### src/rtl/mem_port_arbiter.sv
// Shares one single-port memory between the fetch port (read-only) and the data port (read/write).
// Data wins arbitration by default; fetch wins after MAX_WAIT consecutive losses. Hung accesses time out.
module mem_port_arbiter #(
    parameter int                ADDR_W   = 32,
    parameter int                DATA_W   = 32,
    parameter int                MAX_WAIT = 4,
    parameter int                TIMEOUT  = 64,
    parameter logic [DATA_W-1:0] ERR_DATA = 32'hDEADBEEF
) (
    input  logic              clk,
    input  logic              rst_n,
    input  logic              if_req,
    input  logic [ADDR_W-1:0] if_addr,
    output logic [DATA_W-1:0] if_rdata,
    output logic              if_ready,
    input  logic              d_req,
    input  logic              d_we,
    input  logic [ADDR_W-1:0] d_addr,
    input  logic [DATA_W-1:0] d_wdata,
    output logic [DATA_W-1:0] d_rdata,
    output logic              d_ready,
    output logic              m_en,
    output logic              m_we,
    output logic [ADDR_W-1:0] m_addr,
    output logic [DATA_W-1:0] m_wdata,
    input  logic [DATA_W-1:0] m_rdata,
    input  logic              m_ack,
    output logic              stall,
    output logic              err
);
    // state  | meaning
    // IDLE   | sample requests and arbitrate
    // BUSY_I | fetch access held on the memory bus
    // BUSY_D | data access held on the memory bus
    // RESP   | one-cycle ready pulse to the granted requester
    typedef enum logic [1:0] {IDLE, BUSY_I, BUSY_D, RESP} state_t;

    localparam int TMR_W  = (TIMEOUT > 1) ? $clog2(TIMEOUT) : 1;
    localparam int WAIT_W = (MAX_WAIT > 0) ? $clog2(MAX_WAIT + 1) : 1;
    localparam logic [TMR_W-1:0]  TMR_LOAD = TMR_W'(TIMEOUT - 1);
    localparam logic [WAIT_W-1:0] WAIT_MAX = WAIT_W'(MAX_WAIT);

    state_t              state;
    state_t              state_nxt;
    logic [TMR_W-1:0]    tmr;
    logic [WAIT_W-1:0]   wait_cnt;
    logic                grant_i;
    logic                grant_d;
    logic                done;
    logic                tmo;
    logic                busy;
    logic [DATA_W-1:0]   rd_val;

    assign busy   = (state == BUSY_I) || (state == BUSY_D);
    assign rd_val = m_ack ? m_rdata : ERR_DATA;
    assign stall  = (if_req & ~if_ready) | (d_req & ~d_ready);

    always_ff @(posedge clk or negedge rst_n) begin
        if (!rst_n) begin
            state <= IDLE;
        end else begin
            state <= state_nxt;
        end
    end

    always_comb begin
        state_nxt = state;
        grant_i   = 1'b0;
        grant_d   = 1'b0;
        done      = 1'b0;
        tmo       = 1'b0;
        unique case (state)
            IDLE: begin
                if (d_req && (!if_req || (wait_cnt < WAIT_MAX))) begin
                    grant_d   = 1'b1;
                    state_nxt = BUSY_D;
                end else if (if_req) begin
                    grant_i   = 1'b1;
                    state_nxt = BUSY_I;
                end
            end
            BUSY_I, BUSY_D: begin
                // ack wins over a timeout landing on the same cycle
                if (m_ack) begin
                    done      = 1'b1;
                    state_nxt = RESP;
                end else if (tmr == '0) begin
                    tmo       = 1'b1;
                    state_nxt = RESP;
                end
            end
            RESP:    state_nxt = IDLE;
            default: state_nxt = IDLE;
        endcase
    end

    always_ff @(posedge clk or negedge rst_n) begin
        if (!rst_n) begin
            m_en     <= 1'b0;
            m_we     <= 1'b0;
            m_addr   <= '0;
            m_wdata  <= '0;
            if_rdata <= '0;
            d_rdata  <= '0;
            if_ready <= 1'b0;
            d_ready  <= 1'b0;
            err      <= 1'b0;
            tmr      <= '0;
            wait_cnt <= '0;
        end else begin
            if_ready <= 1'b0;
            d_ready  <= 1'b0;
            if (grant_i) begin
                m_en     <= 1'b1;
                m_we     <= 1'b0;
                m_addr   <= if_addr;
                tmr      <= TMR_LOAD;
                wait_cnt <= '0;
            end
            if (grant_d) begin
                m_en    <= 1'b1;
                m_we    <= d_we;
                m_addr  <= d_addr;
                m_wdata <= d_wdata;
                tmr     <= TMR_LOAD;
                // a data grant with fetch pending implies wait_cnt is below the cap
                if (if_req) begin
                    wait_cnt <= wait_cnt + 1'b1;
                end
            end
            if (done || tmo) begin
                m_en <= 1'b0;
                m_we <= 1'b0;
                if (state == BUSY_I) begin
                    if_ready <= 1'b1;
                    if_rdata <= rd_val;
                end else begin
                    d_ready <= 1'b1;
                    if (!m_we) begin
                        d_rdata <= rd_val;
                    end
                end
                if (tmo) begin
                    err <= 1'b1;
                end
            end else if (busy) begin
                tmr <= tmr - 1'b1;
            end
        end
    end
endmodule

### config.mk
export PLATFORM = ihp-sg13g2
export DESIGN_NAME = mem_port_arbiter
export DESIGN_NICKNAME = d
export VERILOG_FILES = /design/src/rtl/mem_port_arbiter.sv
export SDC_FILE = /design/constraint.sdc
export NUM_CORES = 1
export LEC_CHECK = 0
export ABC_CLOCK_PERIOD_IN_PS = 1450
export BUFFER_PORTS_ARGS = -buffer_cell sg13g2_buf_2
export CAP_MARGIN = 5
export CORE_UTILIZATION = 30
export CTS_BUF_LIST = sg13g2_buf_4 sg13g2_buf_8
export CTS_CLUSTER_SIZE = 7
export DETAILED_ROUTE_END_ITERATION = 16
export GPL_ROUTABILITY_DRIVEN = 0
export PLACE_DENSITY_LB_ADDON = 0.3
export SETUP_SLACK_MARGIN = 0.3
export SLEW_MARGIN = 10
export SYNTH_ARGS = -nofsm -noshare
export SYNTH_HDL_FRONTEND = slang
export SYNTH_SLANG_ARGS = --single-unit
### constraint.sdc
create_clock -name clk -period 1.45 [get_ports clk]
set_clock_uncertainty 0.2 [all_clocks]
set_input_delay 0.3625 -clock clk [delete_from_list [all_inputs] [get_ports clk]]
set_output_delay 0.3625 -clock clk [all_outputs]
set_load 0.02 [all_outputs]
==> impl_metrics.yaml, run 1 <==
outcome:
  outcome: "complete, but fails checks"
  failed_checks: "fanout limit"
final_layout:
  n_antenna_cell: 0
  finalNonFillerCells: 1054
  area_delta_synth_final_pct: 74.6
  mostFrequentLayoutCell: "buf_8"
  layout_common_cells: "buf_8 (211), buf_2 (152), buf_1 (143)"
  nets: 1174
  final_design_area_no_fill_um2: 19100
  drive_above_1_share_pct: 51.5
  nFillCells: 1898
critical_path:
  ff2ff_path_depth: 5
  critPathMaxFanout: 7
  crit_required_ns: 1.42
  start_kind: "register"
  endpoint_kind: "register"
  crit_arrival_ns: 1.30
  worst-setup-path-type: "register to register"
sta:
  drv_slew: 0
  rsz0062_at_grt: "yes"
  relSlewSlack_pct: 91.1
  max_freq_mhz: 752
  setup_viol: 0
  drv_fanout: 1
  tightest_slew_ns: 0.224
  post-route-period-util_pct: 91.7
  min_period_ns: 1.33
  final-hold-violation-count: 0
clock_network:
  htree_num_levels: 5
  insertion_delay_ns: 0.30
  cts-root-to-sink-buffers: 3
  numCtsBuffers: 49
  clockRootBuffer: "buf_8"
  tritoncts: "done"
  path_clk_slew_ns: 0.03
  clock-sinks: 144
global_route:
  grt_pass1_wl_mm: 45.3
  grt_pass1_vias: 6155
  grt_max_degree: 17
  grt_overflow: 0
  grt.total_usage_pct: 7.83
  antenna_found_initial: 0
drt:
  drc: 0
  wirelength_mm: 30.6
  vias: 5605
  drt-metal2-wl_mm: 16.3
  dr_wl_metal4_um: 626
  dr.pass1.iters: 4
  metal3_length_mm: 13.6
  via_per_inst: 5.32
  dr.first_iter.drc_count: 243
  antenna_left: 0
  wl_per_cell_um: 29.0
  route.top_layer_used: "Metal4"
pwr:
  combPwrFrac_pct: 39.2
  power_mw: 21.3
  power_frac_seq_pct: 42.8
  leakage_nw: 1280
  p_sw_share_pct: 25.3
  power.density_nw_per_um2: 1120
  ir_worst_vdd_uv: 17900
  p_switching_mw: 5.40
  internal_power_mw: 15.9
  clockPowerShare_pct: 18.0
min_path:
  worstHoldPathType: "input port to register"
  hold_depth: 3
floorplan:
  fp-row-count: 50
  die_w_um: 226
  coreArea_um2: 35900
  start_util_pct: 30.4
  pin_count: 268
  die_h_um: 226
  dieArea_um2: 50900
  taps: 0
place:
  place_inst: 861
  placed_cell_area_um2: 13800
  port_buffers: 267
  dpl.hpwl_mm: 21.5
synthesis:
  synthesis.nets: 673
  ys_warn_count: 1
  syn_area_um2: 10900
  netlist_instances: 539
  syn-mean-instance-area_um2: 20.2
  yosysUniqueCellTypes: 33
  ys_ff_latch: 144
  ys_seq_area_share_pct: 64.7
job:
  drv_cap: 0
cell families after synthesis:
family / share of synthesized area [%]
xor+xnor: 0.133
compound gates: 13.9
buf+inv: 10.3
mux: 5.66
simple gates: 5.39
flops: 64.7
state kept, by name, indices dropped and copies added, names as in the netlist:
register / count
m_wdata: 32
m_en: 1
wait_cnt: 3
tmr: 6
d_rdata: 32
d_ready: 1
if_ready: 1
m_addr: 32
state: 2
err: 1
if_rdata: 32
m_we: 1
final timing paths:
| path | from | endpoint | slack, ns |
|---|---|---|---|
| min | m_rdata[8] | d_rdata[8] | 0.03 |
| max | tmr[2] | d_rdata[21] | 0.12 |
| min reg2reg | wait_cnt[1] | wait_cnt[1] | 0.10 |
| min in group asynchronous | rst_n | m_addr[10] | 0.24 |
| max in group asynchronous | rst_n | if_rdata[23] | 0.52 |
| max reg2reg | tmr[2] | d_rdata[21] | 0.12 |
per-layer routing:
metal	vias to the layer above	track usage [%]
Metal1	2937	-
Metal2	2579	19.3
Metal3	89	12.6
Metal4	0	0.0688
Metal5	-	0
final cells by class:
class / instances / area, um^2 / area share (%)
inverter: 121 / 662 / 3.48
multi-input combinational: 243 / 2790 / 14.7
sequential: 144 / 7300 / 38.3
timing repair buffer: 481 / 7050 / 37.0
clock inverter: 16 / 87.1 / 0.457
clock buffer: 49 / 1160 / 6.07
synth_stat cells:
cell        n  area share (%)
nor2_1      7            0.47
buf_2      14             1.2
nor4_1      1            0.10
or4_1       1            0.13
buf_16      3             1.2
inv_1     121             6.0
buf_4       2            0.27
nor2b_1     2            0.17
nor2_2      1            0.10
a21oi_1     5            0.42
and3_1      1            0.12
or3_1       1            0.12
dfrbpq_1  144              65
nand3_1     1           0.083
and2_1     10            0.83
nand2b_1    5            0.42
buf_8       5             1.1
xnor2_1     1            0.13
nand2b_2    1            0.13
a21o_1      8            0.93
a21oi_2     1            0.13
a22oi_1    80             8.0
nand2_1    18             1.2
or2_1       2            0.17
o21ai_1    52             4.3
nand3b_1    1            0.12
nor3_1      3            0.25
nor4_2      3            0.60
mux2_1     34             5.7
a221oi_1    1            0.13
nor3_2      2            0.30
nand4_1     1            0.10
buf_1       7            0.47
worst max-delay path, stage by stage, from the launching register on:
cell and delay [ns]:
dfrbpq_1 0.21, nor4_2 0.20, a21oi_2 0.10, or3_2 0.28
buf_8 0.13, a22oi_1 0.08
timing repair:
item                                   in CTS  in global routing
gates cloned                                0                  0
pin swaps                                  32                 34
setup buffers                              86                 40
gates resized for setup                   338                 31
endpoints found under the hold margin       1                  1
setup endpoints to repair                 272                277
hold buffers                                1                  1
stage by stage:
| stage | hold slack [ns] | util (%) | setup slack [ns] | TNS [ns] |
|---|---|---|---|---|
| after detailed placement | 0.0821 | 38.4 | -0.0573 | -0.593 |
| final | 0.0305 | 53.0 | 0.120 | 0 |
| after global placement | 0.0765 | 38.4 | 0.00167 | 0 |
| after floorplan | 0.0712 | - | 0.161 | 0 |
| after global routing | 0.00445 | 53.0 | 0.0635 | 0 |
| after CTS | 0.00145 | 51.3 | 0.134 | 0 |
power by group through the flow:
stage,combinational (mW),sequential [mW],clock (mW)
floorplan,1.92,9.31,0
detailed placement,4.81,8.52,0
global route,8.86,9.30,4.09
CTS,7.93,9.12,3.86
finish,8.36,9.14,3.84
global placement,4.74,8.53,0
Power figures use the tool's default switching activity.
==> run 2: changes to the inputs <==
CELL_PAD_IN_SITES_DETAIL_PLACEMENT = 1   (was default)
CELL_PAD_IN_SITES_GLOBAL_PLACEMENT = 1   (was default)
CTS_CLUSTER_DIAMETER = 200   (was default)
GPL_ROUTABILITY_DRIVEN = default   (was 0)
==> run 2 against run 1 <==
Effect of this change: the run still ends with fanout limit unresolved; first-iteration DRC count grew 20%; via count grew 3.9%; clock-buffer cell count is the same; register-to-register slack is essentially flat; sequential power is essentially flat; design area grew 0.55%; hold slack is essentially flat; die area is the same; largest power group unchanged.
==> impl_metrics.yaml, run 2 (synthesis results as in run 1) <==
sta:
  rsz0062_at_grt: "yes"
  fin_hold_ws_ns: 0.0306
  tightest_slew_ns: 0.252
  min_period_ns: 1.34
  max_freq_mhz: 749
  setup_viol: 0
  post-route-period-util_pct: 92.1
  relSlewSlack_pct: 90.0
  final-hold-violation-count: 0
  drv_fanout: 1
  drv_slew: 0
place:
  gp_congestion: 0.606
  place_inst: 864
  dpl.hpwl_mm: 22.9
  port_buffers: 267
clock_network:
  insertion_delay_ns: 0.30
  htree_num_levels: 5
  numCtsBuffers: 49
  cts-root-to-sink-buffers: 3
  clockRootBuffer: "buf_8"
  clock-sinks: 144
  tritoncts: "done"
  path_clk_slew_ns: 0.02
drt:
  antenna_left: 0
  wl_per_cell_um: 31.5
  drt-metal2-wl_mm: 19.5
  drc: 0
  metal3_length_mm: 14.0
  vias: 5823
  dr.pass1.iters: 4
  dr_wl_metal4_um: 479
  route.top_layer_used: "Metal4"
  via_per_inst: 5.40
  wirelength_mm: 34.0
  dr.first_iter.drc_count: 292
final_layout:
  n_antenna_cell: 0
  area_delta_synth_final_pct: 75.6
  mostFrequentLayoutCell: "buf_8"
  layout_common_cells: "buf_8 (221), buf_1 (160), buf_2 (159)"
  finalNonFillerCells: 1079
  drive_above_1_share_pct: 51.3
  utilization_pct: 53.3
  nets: 1199
floorplan:
  pin_count: 268
  coreArea_um2: 35900
  taps: 0
  die_h_um: 226
  fp-row-count: 50
  die_w_um: 226
  dieArea_um2: 50900
  start_util_pct: 30.4
critical_path:
  crit_start: "tmr[2]"
  cp_cell_sequence: "nor4_2, a21oi_2, buf_1, or2_2, buf_8, buf_16, a22oi_1"
  crit_required_ns: 1.41
  crit_arrival_ns: 1.30
  crit_end: "if_rdata[12]"
  ff2ff_path_depth: 7
  start_kind: "register"
  reg2reg_slack_ns: 0.11
  endpoint_kind: "register"
  crit_path_top_delay_cell: "dfrbpq_2"
  worst-setup-path-type: "register to register"
  crit_path_max_incr_delay_ns: 0.19
  reg2reg_from: "tmr[2]"
  rr_endpoint: "if_rdata[12]"
  critPathMaxFanout: 8
global_route:
  grt_pass1_vias: 6264
  grt_pass1_wl_mm: 48.3
  grt_overflow: 0
  antenna_found_initial: 0
  grt.total_usage_pct: 8.39
  grt_max_degree: 17
pwr:
  power.density_nw_per_um2: 1130
  ir_worst_vdd_uv: 12400
  leakage_nw: 1170
outcome:
  failed_checks: "fanout limit"
  outcome: "complete, but fails checks"
min_path:
  worstHoldPathType: "input port to register"
  hp-start: "d_we"
job:
  drv_cap: 0
## run 2: layout make-up
class | instances | area [um^2]
Fill cell | 2243 | 16800
Sequential cell | 144 | 7300
Timing Repair Buffer | 506 | 7160
Multi-Input combinational cell | 243 | 2790
Clock buffer | 49 | 1160
Clock inverter | 16 | 87.1
Inverter | 121 | 662
## run 2: worst min-delay path by stage
stage	depth (start not counted)	slack (ns)	end
6_report	3	0.03	m_we
2_1_floorplan	2	0.07	wait_cnt[2]
5_1_grt	2	0.01	m_wdata[22]
3_5_place_dp	2	0.08	err
3_3_place_gp	2	0.08	d_rdata[7]
4_1_cts	3	0.02	if_rdata[18]
## run 2: routing by layer
metal / vias to the layer above / GRT usage (%)
Metal1: 2989 / -
Metal2: 2757 / 21.9
Metal3: 77 / 12.6
Metal4: 0 / 0.0946
Metal5: - / 0
## run 2: metrics by stage
| step | setup slack [ns] | total power, mW | setup TNS [ns] | instance area (um^2) |
|---|---|---|---|---|
| final | 0.115 | 21.6 | 0 | 19200 |
| after global routing | 0.0601 | 22.5 | 0 | 19200 |
| after CTS | 0.116 | 21.1 | 0 | 18600 |
| after detailed placement | -0.0929 | 13.4 | -0.756 | 13800 |
| after global placement | 0.0166 | 13.3 | 0 | 13800 |
| after floorplan | 0.161 | 11.2 | 0 | 11000 |
## run 2: timing repair
| action | 4_1_cts | 5_1_grt |
|---|---|---|
| hold buffers | 0 | 0 |
| setup buffers | 101 | 49 |
| endpoints found under the setup margin | 276 | 276 |
| resized for setup | 343 | 26 |
| pin swaps | 46 | 30 |
## run 2: critical path, delay by kind of cell (launching register included)
kind	cells	cell delay (ns)
DFF	1	0.19
and+or+nand+nor	2	0.34
buffers and inverters	3	0.26
AOI/OAI and AO/OA	2	0.20
## run 2: power breakdown
part	switching, mW	internal, mW	total [mW]
clock network	1.33	2.50	3.83
logic	3.29	5.35	8.64
registers	0.970	8.16	9.13
==> run 3: changes to the inputs <==
GPL_TIMING_DRIVEN = 0   (was default)
==> run 3 against run 2 <==
Effect of this change: the run still ends with fanout limit unresolved; sequential power down 0.4%; via count increased by 0.53%; clock power is essentially flat; die area unchanged; hold slack got worse by 0.0064 ns; global-route usage grew 0.15 points; final cell count shrank 0.46%; clock-buffer cell count did not move; sequential share of layout area is 1.1 points lower; non-clock buffer count down 5; sequential cell count did not move; routed wire length is 2.6% higher; largest power group is now combinational cells; highest routed layer unchanged.
==> impl_metrics.yaml, run 3 (synthesis results as in run 1) <==
pwr:
  power_frac_seq_pct: 41.0
  p_switching_mw: 5.71
  ir_worst_vdd_uv: 14800
  leakage_nw: 1150
  power.density_nw_per_um2: 1130
  p_sw_share_pct: 25.7
  combPwrFrac_pct: 41.6
  internal_power_mw: 16.5
  clockPowerShare_pct: 17.4
job:
  drv_cap: 0
place:
  pre_cts_ws_ns: -0.657
  gp_congestion: 0.594
  port_buffers: 267
  dpl.hpwl_mm: 23.3
min_path:
  hp-start: "m_rdata[17]"
  worstHoldPathType: "input port to register"
critical_path:
  crit_path_top_delay_cell: "dfrbpq_1"
  crit_family: "buffers and inverters"
  cp_cell_sequence: "buf_8, nor4_2, a21oi_2, or3_1, buf_8, buf_16, buf_16, a22oi_1"
  critPathMaxFanout: 8
  worst-setup-path-type: "register to register"
  crit_start: "tmr[0]"
  crit_arrival_ns: 1.32
  path_buf_inv: 4
  reg2reg_from: "tmr[0]"
  endpoint_kind: "register"
  crit_path_max_incr_delay_ns: 0.18
  crit_required_ns: 1.42
  start_kind: "register"
clock_network:
  path_clk_slew_ns: 0.03
  cts-root-to-sink-buffers: 3
  clockRootBuffer: "buf_8"
  numCtsBuffers: 49
  insertion_delay_ns: 0.30
  hold_buffers: 0
  tritoncts: "done"
  clock-sinks: 144
  htree_num_levels: 5
global_route:
  grt_overflow: 0
  antenna_found_initial: 0
  grt_max_degree: 17
  grt_pass1_wl_mm: 48.8
  grt_pass1_vias: 6275
  grt.total_usage_pct: 8.55
  grt_busiest_layer: "Metal2"
  grt_use_metal2_pct: 21.1
  use_metal4_pct: 0.146
  metal3_usage_pct: 13.7
outcome:
  outcome: "complete, but fails checks"
  failed_checks: "fanout limit"
floorplan:
  die_w_um: 226
  die_h_um: 226
  fp-row-count: 50
  start_util_pct: 30.4
  coreArea_um2: 35900
  taps: 0
  dieArea_um2: 50900
  pin_count: 268
drt:
  dr.first_iter.drc_count: 270
  vias: 5854
  drc: 0
  wirelength_mm: 34.9
  antenna_left: 0
  via_per_inst: 5.45
  dr.pass1.iters: 4
  wl_per_cell_um: 32.5
sta:
  relSlewSlack_pct: 90.0
  fin_hold_ws_ns: 0.0242
  tightest_slew_ns: 0.250
  post-route-period-util_pct: 93.0
  max_freq_mhz: 742
  final-hold-violation-count: 0
  rsz0062_at_grt: "yes"
  drv_fanout: 1
  min_period_ns: 1.35
  worst_slack_ns: 0.102
  setup_viol: 0
  drv_slew: 0
final_layout:
  drive_above_1_share_pct: 53.1
  mostFrequentLayoutCell: "buf_8"
  layout_common_cells: "buf_8 (216), buf_2 (166), buf_1 (136)"
  nets: 1194
  n_antenna_cell: 0
  area_delta_synth_final_pct: 80.5
-- run 3: final timing paths --
kind                       slack (ns)  cells past startpoint            to
setup / recovery                 0.10                      8   d_rdata[16]
hold / removal                   0.02                      3   d_rdata[17]
setup reg to reg                 0.10                      8   d_rdata[16]
hold reg to reg                  0.11                      2   d_rdata[28]
max in group asynchronous        0.34                      4   d_rdata[30]
min in group asynchronous        0.27                      2  if_rdata[20]
-- run 3: cell type report --
class                           instances  area [um^2]
Timing Repair Buffer                  470         6900
Clock inverter                         16         87.1
Multi-Input combinational cell        243         2790
Inverter                              121          662
Fill cell                            2219        16200
Clock buffer                           49         1160
Buffer                                 31          800
Sequential cell                       144         7300
-- run 3: per-stage QoR --
stage | utilization (%) | std cells | total power [mW] | cell area (um^2) | setup TNS (ns)
after floorplan | - | 539 | 11.2 | 11000 | 0
after global placement | 37.4 | 806 | 13.4 | 13400 | -175.80
after detailed placement | 38.4 | 856 | 13.5 | 13800 | -35.10
after CTS | 52.7 | 1015 | 21.6 | 18900 | 0
after global routing | 54.8 | 1074 | 23.1 | 19700 | 0
final | 54.8 | 1074 | 22.2 | 19700 | 0
-- run 3: layer usage --
metal / vias up / wire length, um
Metal3: 81 / 15100
Metal4: 0 / 897
Metal2: 2800 / 18900
Metal1: 2973 / -
Metal5: - / 0
-- run 3: timing repair --
| action | CTS | global route |
|---|---|---|
| pin swaps | 64 | 36 |
| setup buffers | 94 | 59 |
| resized for setup | 401 | 46 |
| hold endpoints to repair | 0 | 0 |
| setup endpoints to repair | 326 | 320 |
-- run 3: power by group through the flow --
stage | Sequential [mW] | Clock [mW] | Combinational, mW
floorplan | 9.31 | 0 | 1.92
global placement | 8.42 | 0 | 4.95
detailed placement | 8.41 | 0 | 5.13
CTS | 9.04 | 3.89 | 8.62
global route | 9.23 | 4.13 | 9.75
finish | 9.09 | 3.86 | 9.21
-- run 3: worst register-to-register path, delay by kind of cell, from the launching register on --
| kind | cells | stage delay [ns] |
|---|---|---|
| and+or+nand+nor | 2 | 0.31 |
| DFF | 1 | 0.18 |
| buffers and inverters | 4 | 0.33 |
| AOI/OAI and AO/OA | 2 | 0.20 |
